<file path="src/rtl/mod_addsub_pipe.sv">
// mod_addsub_pipe: pipelined (a +/- b) mod P with the carry/borrow chains split over LEVEL stages.
// Both candidate results are built segment by segment; the last stage picks one by its final carries.
module mod_addsub_pipe #(
    parameter logic [511:0] P        = 512'd97,
    parameter int           BITS     = $clog2(P),
    parameter int           CTL_BITS = 8,
    parameter int           LEVEL    = 1
) (
    input  logic                i_clk,
    input  logic                i_rst,
    input  logic [BITS-1:0]     i_dat_a,
    input  logic [BITS-1:0]     i_dat_b,
    input  logic                i_sub,
    input  logic                i_val,
    input  logic [CTL_BITS-1:0] i_ctl,
    output logic                o_rdy,
    output logic                o_val,
    input  logic                i_rdy,
    output logic [BITS-1:0]     o_dat,
    output logic [CTL_BITS-1:0] o_ctl
);
    localparam int SEG = (BITS + LEVEL - 1) / LEVEL;
    localparam int DAT_BITS = LEVEL * SEG;
    localparam int L = LEVEL - 1;
    localparam logic [DAT_BITS-1:0] PD = DAT_BITS'(P);
    localparam logic [DAT_BITS-1:0] MSK = DAT_BITS'({SEG{1'b1}});

    if (LEVEL < 1 || LEVEL > BITS) begin : g_bad_level
        $error("mod_addsub_pipe: LEVEL=%0d must lie in [1, BITS=%0d]", LEVEL, BITS);
    end
    if (P[0] == 1'b0 || P < 3) begin : g_bad_mod
        $error("mod_addsub_pipe: P must be odd and greater than 2");
    end

    logic [LEVEL-1:0] val_q, sub_q, c0_q, c1_q, ld;
    logic [LEVEL-1:0] val_d, sub_d, c0_d, c1_d;
    logic [DAT_BITS-1:0] r0_q [LEVEL];
    logic [DAT_BITS-1:0] r1_q [LEVEL];
    logic [DAT_BITS-1:0] r0_d [LEVEL];
    logic [DAT_BITS-1:0] r1_d [LEVEL];
    logic [CTL_BITS-1:0] ctl_q [LEVEL];
    logic [CTL_BITS-1:0] ctl_d [LEVEL];

    // r0/r1 enter holding a/b; each stage overwrites its own segment with the two candidates.
    for (genvar k = 0; k < LEVEL; k++) begin : g_st
        logic s_in, c0_in, c1_in;
        logic [DAT_BITS-1:0] r0_in, r1_in;
        logic [SEG:0] x, y, s, t, p;
        if (k == 0) begin : g_src
            assign val_d[k] = i_val;
            assign s_in = i_sub;
            assign c0_in = 1'b0;
            assign c1_in = 1'b0;
            assign r0_in = DAT_BITS'(i_dat_a);
            assign r1_in = DAT_BITS'(i_dat_b);
            assign ctl_d[k] = i_ctl;
        end else begin : g_src
            assign val_d[k] = val_q[k-1];
            assign s_in = sub_q[k-1];
            assign c0_in = c0_q[k-1];
            assign c1_in = c1_q[k-1];
            assign r0_in = r0_q[k-1];
            assign r1_in = r1_q[k-1];
            assign ctl_d[k] = ctl_q[k-1];
        end
        assign x = {1'b0, r0_in[k*SEG +: SEG]};
        assign y = {1'b0, r1_in[k*SEG +: SEG]};
        assign p = {1'b0, PD[k*SEG +: SEG]};
        assign s = s_in ? x - y - {{SEG{1'b0}}, c0_in} : x + y + {{SEG{1'b0}}, c0_in};
        assign t = s_in ? {1'b0, s[SEG-1:0]} + p + {{SEG{1'b0}}, c1_in}
                        : {1'b0, s[SEG-1:0]} - p - {{SEG{1'b0}}, c1_in};
        assign sub_d[k] = s_in;
        assign c0_d[k] = s[SEG];
        assign c1_d[k] = t[SEG];
        assign r0_d[k] = (r0_in & ~(MSK << (k * SEG))) | (DAT_BITS'(s[SEG-1:0]) << (k * SEG));
        assign r1_d[k] = (r1_in & ~(MSK << (k * SEG))) | (DAT_BITS'(t[SEG-1:0]) << (k * SEG));
        // a stage may load when any stage from here to the output is empty, or the sink takes data
        assign ld[k] = i_rdy | (|(~val_q >> k));
    end

    always_ff @(posedge i_clk or posedge i_rst) begin
        if (i_rst) begin
            val_q <= '0;
            sub_q <= '0;
            c0_q <= '0;
            c1_q <= '0;
            for (int k = 0; k < LEVEL; k++) begin
                r0_q[k] <= '0;
                r1_q[k] <= '0;
                ctl_q[k] <= '0;
            end
        end else begin
            for (int k = 0; k < LEVEL; k++) begin
                if (ld[k]) begin
                    val_q[k] <= val_d[k];
                    if (val_d[k]) begin
                        sub_q[k] <= sub_d[k];
                        c0_q[k] <= c0_d[k];
                        c1_q[k] <= c1_d[k];
                        r0_q[k] <= r0_d[k];
                        r1_q[k] <= r1_d[k];
                        ctl_q[k] <= ctl_d[k];
                    end
                end
            end
        end
    end

    assign o_val = val_q[L];
    assign o_ctl = ctl_q[L];
    assign o_rdy = ld[0];
    assign o_dat = BITS'((sub_q[L] ? c0_q[L] : (c0_q[L] | ~c1_q[L])) ? r1_q[L] : r0_q[L]);
endmodule

</file>
<file path="config.mk">
export PLATFORM = asap7
export DESIGN_NAME = mod_addsub_pipe
export DESIGN_NICKNAME = d
export VERILOG_FILES = /design/src/rtl/mod_addsub_pipe.sv
export SDC_FILE = /design/constraint.sdc
export NUM_CORES = 1
export LEC_CHECK = 0
export ABC_AREA = 1
export BUFFER_PORTS_ARGS = -buffer_cell BUFx2_ASAP7_75t_R
export CAP_MARGIN = 5
export CORE_ASPECT_RATIO = 0.8
export CORE_MARGIN = 1.5
export CORE_UTILIZATION = 30
export CORNER = BC
export CTS_CLUSTER_DIAMETER = 40
export DETAILED_ROUTE_END_ITERATION = 16
export PLACE_DENSITY_LB_ADDON = 0.1
export SLEW_MARGIN = 0
export SYNTH_ARGS = -nofsm -noshare
export SYNTH_HDL_FRONTEND = slang
export SYNTH_SLANG_ARGS = --single-unit
</file>
<file path="constraint.sdc">
# times in ps, capacitances in fF
create_clock -name i_clk -period 960 [get_ports i_clk]
set_input_delay 96 -clock i_clk [delete_from_list [all_inputs] [get_ports i_clk]]
set_output_delay 96 -clock i_clk [all_outputs]
set_load 5 [all_outputs]
</file>
==> results of run 1 <==
synthesized netlist by cell type, drive strengths merged:
| cell | instances | share of area |
|---|---|---|
| AND3 | 10 | 0.029 |
| AND2 | 4 | 0.011 |
| DFFASRHQN | 26 | 0.32 |
| FA | 5 | 0.033 |
| OA21 | 2 | 0.0067 |
| TIEHI | 1 | 0.0014 |
| NOR3 | 1 | 0.0053 |
| AOI22 | 1 | 0.0048 |
| OAI21 | 12 | 0.046 |
| NAND3 | 7 | 0.037 |
| NAND2 | 27 | 0.083 |
| NOR2 | 24 | 0.069 |
| BUF | 9 | 0.039 |
| AO22 | 1 | 0.0043 |
| INV | 41 | 0.064 |
| AOI21 | 18 | 0.069 |
| XOR2 | 14 | 0.074 |
| AO21 | 35 | 0.10 |
cells by family (layout without fill, tap and decap cells):
group,after synthesis,count (layout)
flops,26,26
simple gates,73,73
xor+xnor,14,14
buf+inv,50,88
compound gates,69,69
fa+ha+maj,5,5
other cells,1,26
final cells by class:
cell class	instances	area, um^2	area share
multi-input combinational	161	17.5	0.488
tie	26	1.14	0.0318
inverter	41	1.94	0.0542
sequential	26	9.86	0.275
clock buffer	3	0.306	0.00855
tap	64	1.87	0.0521
timing repair buffer	43	3.13	0.0876
clock inverter	1	0.0729	0.00204
per-layer routing:
| layer | wire [um] | vias up | share of wire | track usage |
|---|---|---|---|---|
| M7 | 0 | - | 0 | 0 |
| M6 | 0 | 0 | 0 | 0 |
| M5 | 42 | 0 | 0.073 | 0.0198 |
| M4 | 28 | 26 | 0.049 | 0.0133 |
| M3 | 223 | 68 | 0.39 | 0.0670 |
| M2 | 281 | 1100 | 0.49 | 0.105 |
| M1 | - | 840 | - | - |
critical path, delay by kind of cell:
kind / cells / cell delay (ps)
AOI/OAI and AO/OA: 5 / 70
buffers and inverters: 4 / 74
adders and majority gates: 4 / 194
xor gates and xnor gates: 1 / 21
metrics by stage:
step | setup slack (ps) | hold WS [ps]
finish | 524 | 39.6
global route | 509 | 41.6
CTS | 524 | 40.4
detailed placement | 479 | 40.0
global placement | 486 | 39.5
floorplan | 546 | 38.2
cells in the final DEF, fill, tap and decap left out, types with 10 or more instances in the layout:
| master | count |
|---|---|
| AND3x1 | 10 |
| AO21x1 | 34 |
| AOI21x1 | 18 |
| BUFx2 | 43 |
| DFFASRHQNx1 | 26 |
| INVx1 | 38 |
| NAND2x1 | 24 |
| NOR2x1 | 24 |
| OAI21x1 | 12 |
| TIEHIx1 | 26 |
| XOR2x2 | 13 |
path summary, 6_finish.rpt:
kind                                   endpoint  slack, ps  cells past startpoint
max                         r1_q[6]$_DFFE_PP0P_        524                     14
min                         r0_q[6]$_DFFE_PP0P_         40                      1
max reg2reg                    c1_q$_DFFE_PP0P_        696                      6
min reg2reg                 r0_q[6]$_DFFE_PP0P_         40                      1
max in group asynchronous     o_val$_DFFE_PP0P_        842                      2
min in group asynchronous  o_ctl[0]$_DFFE_PP0P_         93                      2
power groups by stage:
| stage | combinational (mW) | clock, mW | sequential [mW] |
|---|---|---|---|
| floorplan | 0.0810 | 0 | 0.0534 |
| global placement | 0.0955 | 0 | 0.0543 |
| detailed placement | 0.0960 | 0 | 0.0542 |
| CTS | 0.0961 | 0.0224 | 0.0531 |
| global route | 0.0997 | 0.0232 | 0.0536 |
| finish | 0.0949 | 0.0216 | 0.0530 |
registers in the layout, indices dropped and copies added, names as in the netlist:
signal	count
o_ctl	8
c0_q	1
r1_q	7
o_val	1
r0_q	7
c1_q	1
sub_q	1
==> impl_metrics.csv, run 1 <==
group,metric,value,unit
run_status,status,"complete, no violations",
critical_path,crit_arrival,463,ps
global_routing,grt_max_degree,27,
critical_path,timing.rr.start,"o_val$_DFFE_PP0P_",
synthesis,avgSynthCellArea,0.128,um^2
synthesis,synth_compound_area_frac,0.231,
synthesis,synth_fa_ha_area_frac,0.0335,
routing,dr.pass1.iters,2,
critical_path,crit_path_frequent_cell,"FAx1",
place,dp_hpwl,475,um
pwr,p_int,95.4,uW
clocking,clk_latency,41,ps
pwr,p_clk_frac,0.128,
global_routing,gr-total-overflow,0,
floorplan,die_h,12.0,um
routing,vias_per_cell,5.57,
run,cap_viol_max_count,0,
clocking,h-tree-depth,1,
critical_path,crit_chain,"BUFx2 -> INVx8 -> OAI21x1 -> INVx1 -> AO22x1 -> FAx1 -> FAx1 -> FAx1 -> FAx1 -> INVx1 -> OAI21x1 -> AOI21x1 -> XOR2x2 -> OAI21x1",
routing,vias,2034,
clocking,cts_setup_buffers,0,
clocking,cts_hold_buffers,0,
layout,fin_util,0.369,
routing,drcViolationCount,0,
floorplan,core_area,97.0,um^2
timing,fmax,2300,MHz
timing,tns,0,ps
timing,setup_viol,0,
pwr,p_comb_frac,0.560,
clocking,cts-root-buf,"BUFx4",
pwr,swShare,0.437,
critical_path,worstSetupEndpointType,"flip-flop",
layout,final_cells,365,
critical_path,cp_max_fo,13,
place,dpl_cell_area,35.4,um^2
routing,ant_nets,0,
critical_path,crit_slowest_cell,"FAx1",
synthesis,synth_comb_area_leader,"simple AND/OR/NAND/NOR gates",
synthesis,synth_area,30.5,um^2
routing,wl,576,um
clocking,numCtsBuffers,3,
synthesis,synth-simple-area-share,0.234,
floorplan,row_count,32,
global_routing,gr-usage-all-layers,0.0414,
floorplan,die-area,172,um^2
synthesis,yosysWarningCount,1,
place,routabilityCongestion,0.500,
layout,finalNetCount,334,
pwr,peakVddDrop,1740,uV
layout,finish.instance_area,35.8,um^2
timing,max-slew-margin-rel,0.488,
synthesis,synth_seq_cells,26,
timing,min_period_over_period,0.454,
clocking,cts_buffer_depth,2,
min_path,hold_start,"r0_q[6]$_DFFE_PP0P_",
synthesis,seq_area_frac_synth,0.323,
clocking,cts_tree,"done",
global_routing,grt_pass1_wl,945,um
clocking,clkTransAtPathRegs,22,ps
layout,n_fill_cell,521,
pwr,p_per_area,4730,nW/um^2
pwr,power,169,uW
floorplan,io_pins,44,
timing,drv_slew,0,
synthesis,synth_cells,238,
routing,drtIter0Drc,42,
pwr,power.share.sequential,0.313,
min_path,hold_path.class,"reg2reg",
routing,wl_per_cell,1.58,um
clocking,post_cts_resized,0,
critical_path,startpoint,"i_sub",
global_routing,grt_pass1_vias,1930,
timing,rsz0062_at_grt,"no",
timing,worst_pin_slew,164,ps
critical_path,slowest_delay,79,ps
floorplan,die_w,14.3,um
critical_path,startpoint_type,"input port",
clocking,clock_sinks,26,
timing,min_period,436,ps
synthesis,yosys.area_share.xor_xnor,0.0741,
place,post-place-cells,361,
pwr,leakagePower,17.6,nW
layout,diodes,0,
timing,finClkSkew,1.68,ps
synthesis,ys_types,26,
critical_path,cp.required,987,ps
pwr,p_sw,74.0,uW
floorplan,start_util,0.314,
place,port_buffers,43,
layout,drive_above_1_share,0.243,
timing,finalHoldViolations,0,
layout,area_growth,17.4,%
critical_path,path_class,"in2reg",
Power figures use the tool's default switching activity.
==> inputs of run 2 (changes only) <==
--- a/config.mk
+++ b/config.mk
@@ -5,7 +5,7 @@
 export SDC_FILE = /design/constraint.sdc
 export NUM_CORES = 1
 export LEC_CHECK = 0
-export ABC_AREA = 1
+export ABC_AREA = 0
 export BUFFER_PORTS_ARGS = -buffer_cell BUFx2_ASAP7_75t_R
 export CAP_MARGIN = 5
 export CORE_ASPECT_RATIO = 0.8
==> constraint.sdc (replaced) <==
# times in ps, capacitances in fF
create_clock -name i_clk -period 440 [get_ports i_clk]
set_input_delay 44 -clock i_clk [delete_from_list [all_inputs] [get_ports i_clk]]
set_output_delay 44 -clock i_clk [all_outputs]
set_load 5 [all_outputs]
==> run 2 against run 1 <==
Effect of this change: non-clock buffer count grew 1; first-iteration DRC count grew 40%; sequential power grew 140%; worst setup slack lost 440 ps; area after synthesis shrank 3.2%; wire length shrank 1.9%; via count shrank 3.3%; die area shrank 2.4%; combinational power grew 99%; final area shrank 2.4%; flip-flop and latch count is the same; clock skew shrank 0.44 ps; largest power group unchanged.
==> impl_metrics.csv, run 2 <==
group,metric,value,unit
run_status,status,"complete, no violations",
timing,finalHoldViolations,0,
global_routing,grt_max_degree,33,
global_routing,use_m4,0.0115,
min_path,hold_path.class,"in2reg",
critical_path,worstSetupEndpointType,"flip-flop",
layout,final_cell_mix,"43 x BUFx2, 26 x DFFASRHQNx1, 26 x TIEHIx1",
layout,drive_above_1_share,0.456,
pwr,leakagePower,18.7,nW
global_routing,gr-usage-all-layers,0.0427,
synthesis,synth_area,29.5,um^2
clocking,cts_setup_buffers,0,
timing,min_period_over_period,0.819,
layout,finalNetCount,305,
layout,n_fill_cell,507,
layout,diodes,0,
clocking,cts-root-buf,"BUFx4",
floorplan,die_h,11.9,um
routing,wl,565,um
synthesis,synth_flop_cell,"DFFASRHQNx1",
synthesis,synth-simple-area-share,0.213,
critical_path,startpoint_type,"input port",
timing,tns,0,ps
critical_path,rrSetupSlack,209,ps
synthesis,ys_types,36,
synthesis,synth-async-reset-ratio,1.00,
layout,area_growth,18.2,%
routing,vias,1966,
floorplan,die-area,167,um^2
floorplan,io_pins,44,
place,dpl_cell_area,34.4,um^2
global_routing,grt.busiest_layer,"M2",
global_routing,grt_pass1_wl,938,um
floorplan,core_area,95.6,um^2
layout,final_common_cell,"BUFx2",
pwr,p_per_area,10500,nW/um^2
clocking,cts_buffer_depth,2,
routing,wl_per_cell,1.68,um
timing,worst_pin_slew,207,ps
synthesis,synth_comb_area_leader,"compound AO/OA/AOI/OAI gates",
synthesis,synthTopCellsByCount,"26 x DFFASRHQNx1, 24 x INVx1, 20 x OA21x2",
synthesis,synth.area.top_cells,"DFFASRHQNx1 33%, XNOR2x2 7.6%, OA21x2 6.9%",
global_routing,grt_pass1_vias,1911,
clocking,clkTransAtPathRegs,20,ps
synthesis,seq_area_frac_synth,0.334,
routing,drcViolationCount,0,
clocking,h-tree-depth,1,
layout,ff_latch_area,9.86,um^2
routing,dr.pass1.iters,4,
routing,drtIter0Drc,59,
timing,rsz0062_at_grt,"no",
synthesis,avgSynthCellArea,0.139,um^2
global_routing,use_m2,0.107,
place,dp_hpwl,440,um
synthesis,yosysTopAreaCell,"DFFASRHQNx1",
pwr,peakVddDrop,3430,uV
synthesis,synth_cells,213,
clocking,post_cts_resized,0,
synthesis,yosysWarningCount,1,
synthesis,synth_fa_ha_area_frac,0.0479,
layout,finish.instance_area,34.9,um^2
floorplan,die_w,14.1,um
clocking,numCtsBuffers,3,
timing,min_period,361,ps
critical_path,path_class,"in2reg",
critical_path,cp.required,467,ps
place,routabilityCongestion,0.504,
layout,multi_input_area,17.2,um^2
timing,setup_viol,0,
timing,max-slew-margin-rel,0.352,
timing,drv_slew,0,
synthesis,synth_compound_area_frac,0.225,
global_routing,gr-total-overflow,0,
synthesis,yosys.cell_count.top_type,"DFFASRHQNx1",
clocking,cts_hold_buffers,0,
pwr,power,368,uW
floorplan,row_count,32,
place,port_buffers,43,
global_routing,use_m3,0.0746,
run,cap_viol_max_count,0,
critical_path,crit_arrival,387,ps
clocking,cts_tree,"done",
critical_path,cp_max_fo,12,
clocking,clock_sinks,26,
synthesis,synth_seq_cells,26,
routing,vias_per_cell,5.85,
floorplan,start_util,0.309,
clocking,clk_latency,40,ps
synthesis,synth_top_area_share,0.334,
routing,ant_nets,0,
layout,largest_register_ffs,8,
synthesis,yosys.area_share.xor_xnor,0.0982,
timing,finClkSkew,1.25,ps
timing,fmax,2770,MHz
-- run 2: changes by cell type after synthesis, sizes merged, moves of 11 or more --
cell	previous run	this run
OA21	2	20
OR2	0	11
AO21	35	3
INV	41	25
NOR2	24	5
XNOR2	0	15
XOR2	14	3
-- run 2: power by group --
group	switching, mW	internal, mW
clock	0.0269	0.0267
sequential	0.0154	0.110
combinational	0.102	0.0874
-- run 2: area by class of cell --
class,instances,area share
tie,26,0.0326
multi-input combinational,147,0.494
timing repair buffer,44,0.0923
tap,64,0.0534
sequential,26,0.282
inverter,25,0.0317
clock buffer,4,0.0138
-- run 2: layer usage --
metal | wire [um] | part of all wire
M2 | 254 | 0.45
M3 | 241 | 0.43
M4 | 40 | 0.071
M5 | 27 | 0.048
M6 | 0 | 0
M7 | 0 | 0
-- run 2: stage by stage --
stage | setup slack (ps) | hold slack [ps] | utilization | cells
4_1_cts | 78.2 | 18.5 | 0.365 | 336
5_1_grt | 64.8 | 18.9 | 0.365 | 336
3_3_place_gp | 38.5 | 39.1 | 0.360 | 332
6_report | 79.5 | 19.0 | 0.365 | 336
3_5_place_dp | 35.5 | 39.3 | 0.360 | 332
2_1_floorplan | 60.0 | 37.6 | - | 238
-- run 2: worst paths after layout --
path                                startpoint              endpoint  depth (start not counted)
setup / recovery                         i_sub   r1_q[4]$_DFFE_PP0P_                         11
hold / removal                           i_val     o_val$_DFFE_PP0P_                          3
setup reg to reg             o_val$_DFFE_PP0P_  o_ctl[3]$_DFFE_PP0P_                          4
hold reg to reg            r0_q[2]$_DFFE_PP0P_   r0_q[2]$_DFFE_PP0P_                          1
max in group asynchronous                i_rst     o_val$_DFFE_PP0P_                          2
min in group asynchronous                i_rst  o_ctl[6]$_DFFE_PP0P_                          2
-- run 2: worst max-delay path, cell delays in order --
cell and delay, ps:
BUFx2 12, INVx2 19, NAND2x1 17, XNOR2x2 28, FAx1 35, FAx1 74, FAx1 50, FAx1 36
XOR2x2 33, XNOR2x2 20, OA21x2 14
-- run 2: cell families after synthesis --
family | count (synthesis)
xor gates and xnor gates | 18
buffers and inverters | 39
and+or+nand+nor | 67
other | 1
adders and majority gates | 8
DFF | 26
AOI/OAI and AO/OA | 54
==> inputs of run 3 (changes only) <==
==> constraint.sdc (replaced) <==
# times in ps, capacitances in fF
create_clock -name i_clk -period 310 [get_ports i_clk]
set_input_delay 31 -clock i_clk [delete_from_list [all_inputs] [get_ports i_clk]]
set_output_delay 31 -clock i_clk [all_outputs]
set_load 5 [all_outputs]
==> run 3 against run 2 <==
Effect of this change: sequential power increased by 42%; final cell count up 5.7%; clock skew up 0.50 ps; worst setup slack got worse by 48 ps; combinational power rose by 54%; first-iteration DRC count shrank 39%; final area is 5.0% higher; via count increased by 4.6%; clock-buffer cell count shrank 1; highest routed layer unchanged.
==> impl_metrics.csv, run 3 (synthesis results as in run 2) <==
group,metric,value,unit
run_status,status,"complete, no violations",
floorplan,die_h,11.9,um
layout,drive_above_1_share,0.498,
pwr,leakagePower,20.1,nW
global_routing,gr-usage-all-layers,0.0442,
clocking,cts_hold_buffers,0,
layout,diodes,0,
clocking,clkTransAtPathRegs,21,ps
critical_path,crit_chain,"BUFx2 -> INVx5 -> NAND2x2 -> XNOR2x2 -> FAx1 -> FAx1 -> INVx1 -> OR4x1 -> AO33x2 -> MAJx2 -> XNOR2x2 -> OA211x2 -> NOR3x1 -> OA31x2",
layout,final_common_cell,"BUFx2",
run,cap_viol_max_count,0,
global_routing,grt_max_degree,27,
timing,worst_pin_slew,162,ps
routing,wl,584,um
place,port_buffers,43,
timing,min_period_over_period,0.899,
timing,fin_ws,31.2,ps
pwr,power,534,uW
clocking,cts_buffer_depth,2,
layout,area_growth,24.1,%
timing,min_period,279,ps
place,routabilityCongestion,0.498,
place,post-place-cells,351,
pwr,p_per_area,14600,nW/um^2
clocking,cts-root-buf,"BUFx4",
critical_path,slowest_delay,29,ps
timing,finClkSkew,1.75,ps
place,detailedPlace.worstSlack,-12.2,ps
global_routing,use_m4,0.0205,
layout,final_cells,355,
critical_path,startpoint_type,"input port",
layout,finalNetCount,324,
floorplan,start_util,0.309,
global_routing,grt.busiest_layer,"M2",
critical_path,crit_slowest_cell,"FAx1",
clocking,clock_sinks,26,
timing,fmax,3590,MHz
critical_path,cp.required,339,ps
clocking,post_cts_resized,0,
routing,wl_per_cell,1.65,um
critical_path,cp_max_fo,4,
routing,dr.pass1.iters,2,
layout,largest_register_ffs,8,
layout,final_cell_mix,"43 x BUFx2, 26 x DFFASRHQNx1, 26 x TIEHIx1",
floorplan,core_area,95.6,um^2
routing,drtIter0Drc,36,
global_routing,use_m3,0.0837,
critical_path,worstSetupEndpointType,"flip-flop",
timing,drv_slew,0,
timing,setup_viol,0,
pwr,peakVddDrop,4620,uV
timing,tns,0,ps
critical_path,crit_arrival,308,ps
clocking,cts_setup_buffers,0,
routing,vias_per_cell,5.79,
routing,drcViolationCount,0,
floorplan,die-area,167,um^2
floorplan,die_w,14.1,um
floorplan,row_count,32,
clocking,clk_latency,40,ps
global_routing,gr-total-overflow,0,
layout,fin_util,0.383,
routing,vias,2056,
clocking,numCtsBuffers,3,
routing,ant_nets,0,
clocking,h-tree-depth,1,
min_path,hold_path.class,"in2reg",
global_routing,use_m2,0.103,
timing,max-slew-margin-rel,0.493,
clocking,cts_tree,"done",
timing,rsz0062_at_grt,"no",
floorplan,io_pins,44,
timing,finalHoldViolations,0,
place,dp_hpwl,471,um
global_routing,grt_pass1_wl,967,um
layout,n_fill_cell,528,
global_routing,grt_pass1_vias,2031,
critical_path,path_class,"in2reg",
run 3: cell types whose count changed in the layout (fill, tap and decap cells not counted):
cell and delta:
BUFx3 +18, INVx1 -1, INVx3 +1, NAND2x1 -1
BUFx8 -1, NAND2x2 +1, BUFx6f +1, INVx5 +1
run 3: final timing paths:
check | cells past startpoint | end | slack [ps] | from
max | 14 | r1_q[6]$_DFFE_PP0P_ | 31 | i_sub
min | 3 | o_val$_DFFE_PP0P_ | 5 | i_val
max reg2reg | 4 | r1_q[6]$_DFFE_PP0P_ | 121 | o_val$_DFFE_PP0P_
min reg2reg | 1 | r0_q[2]$_DFFE_PP0P_ | 39 | r0_q[2]$_DFFE_PP0P_
max in group asynchronous | 2 | o_ctl[5]$_DFFE_PP0P_ | 257 | i_rst
min in group asynchronous | 2 | r1_q[1]$_DFFE_PP0P_ | 28 | i_rst
run 3: stage by stage:
stage	hold WS, ps	area, um^2
after floorplan	30.9	31.0
after global placement	38.8	36.3
after detailed placement	39.3	36.3
after CTS	4.80	36.7
after global routing	5.35	36.7
final	5.39	36.7
run 3: area by class of cell:
type	count	area, um^2	area share
Tap cell	64	1.87	0.0509
Clock inverter	1	0.0729	0.00199
Multi-Input combinational cell	147	17.3	0.472
Timing Repair Buffer	63	4.94	0.135
Sequential cell	26	9.86	0.269
Tie cell	26	1.14	0.0310
Inverter	25	1.17	0.0318
Clock buffer	3	0.306	0.00835
run 3: where the power goes:
group	switching, mW	leakage (nW)	internal (mW)	total (mW)
logic	0.149	16.6	0.142	0.291
clock network	0.0399	0.277	0.0252	0.0651
registers	0.0214	3.18	0.156	0.177
total	0.211	20.1	0.323	0.534
run 3: critical path: cells and delay by family:
family	cells	cell delay (ps)
AOI/OAI and AO/OA	3	78
xor gates and xnor gates	2	45
adders and majority gates	3	72
buffers and inverters	3	37
and+or+nand+nor	3	43
run 3: routing by layer:
layer / vias up / wire length [um]
M2: 1135 / 251
M7: - / 0
M3: 75 / 264
M6: 0 / 0
M5: 0 / 20
M4: 23 / 47
M1: 823 / -
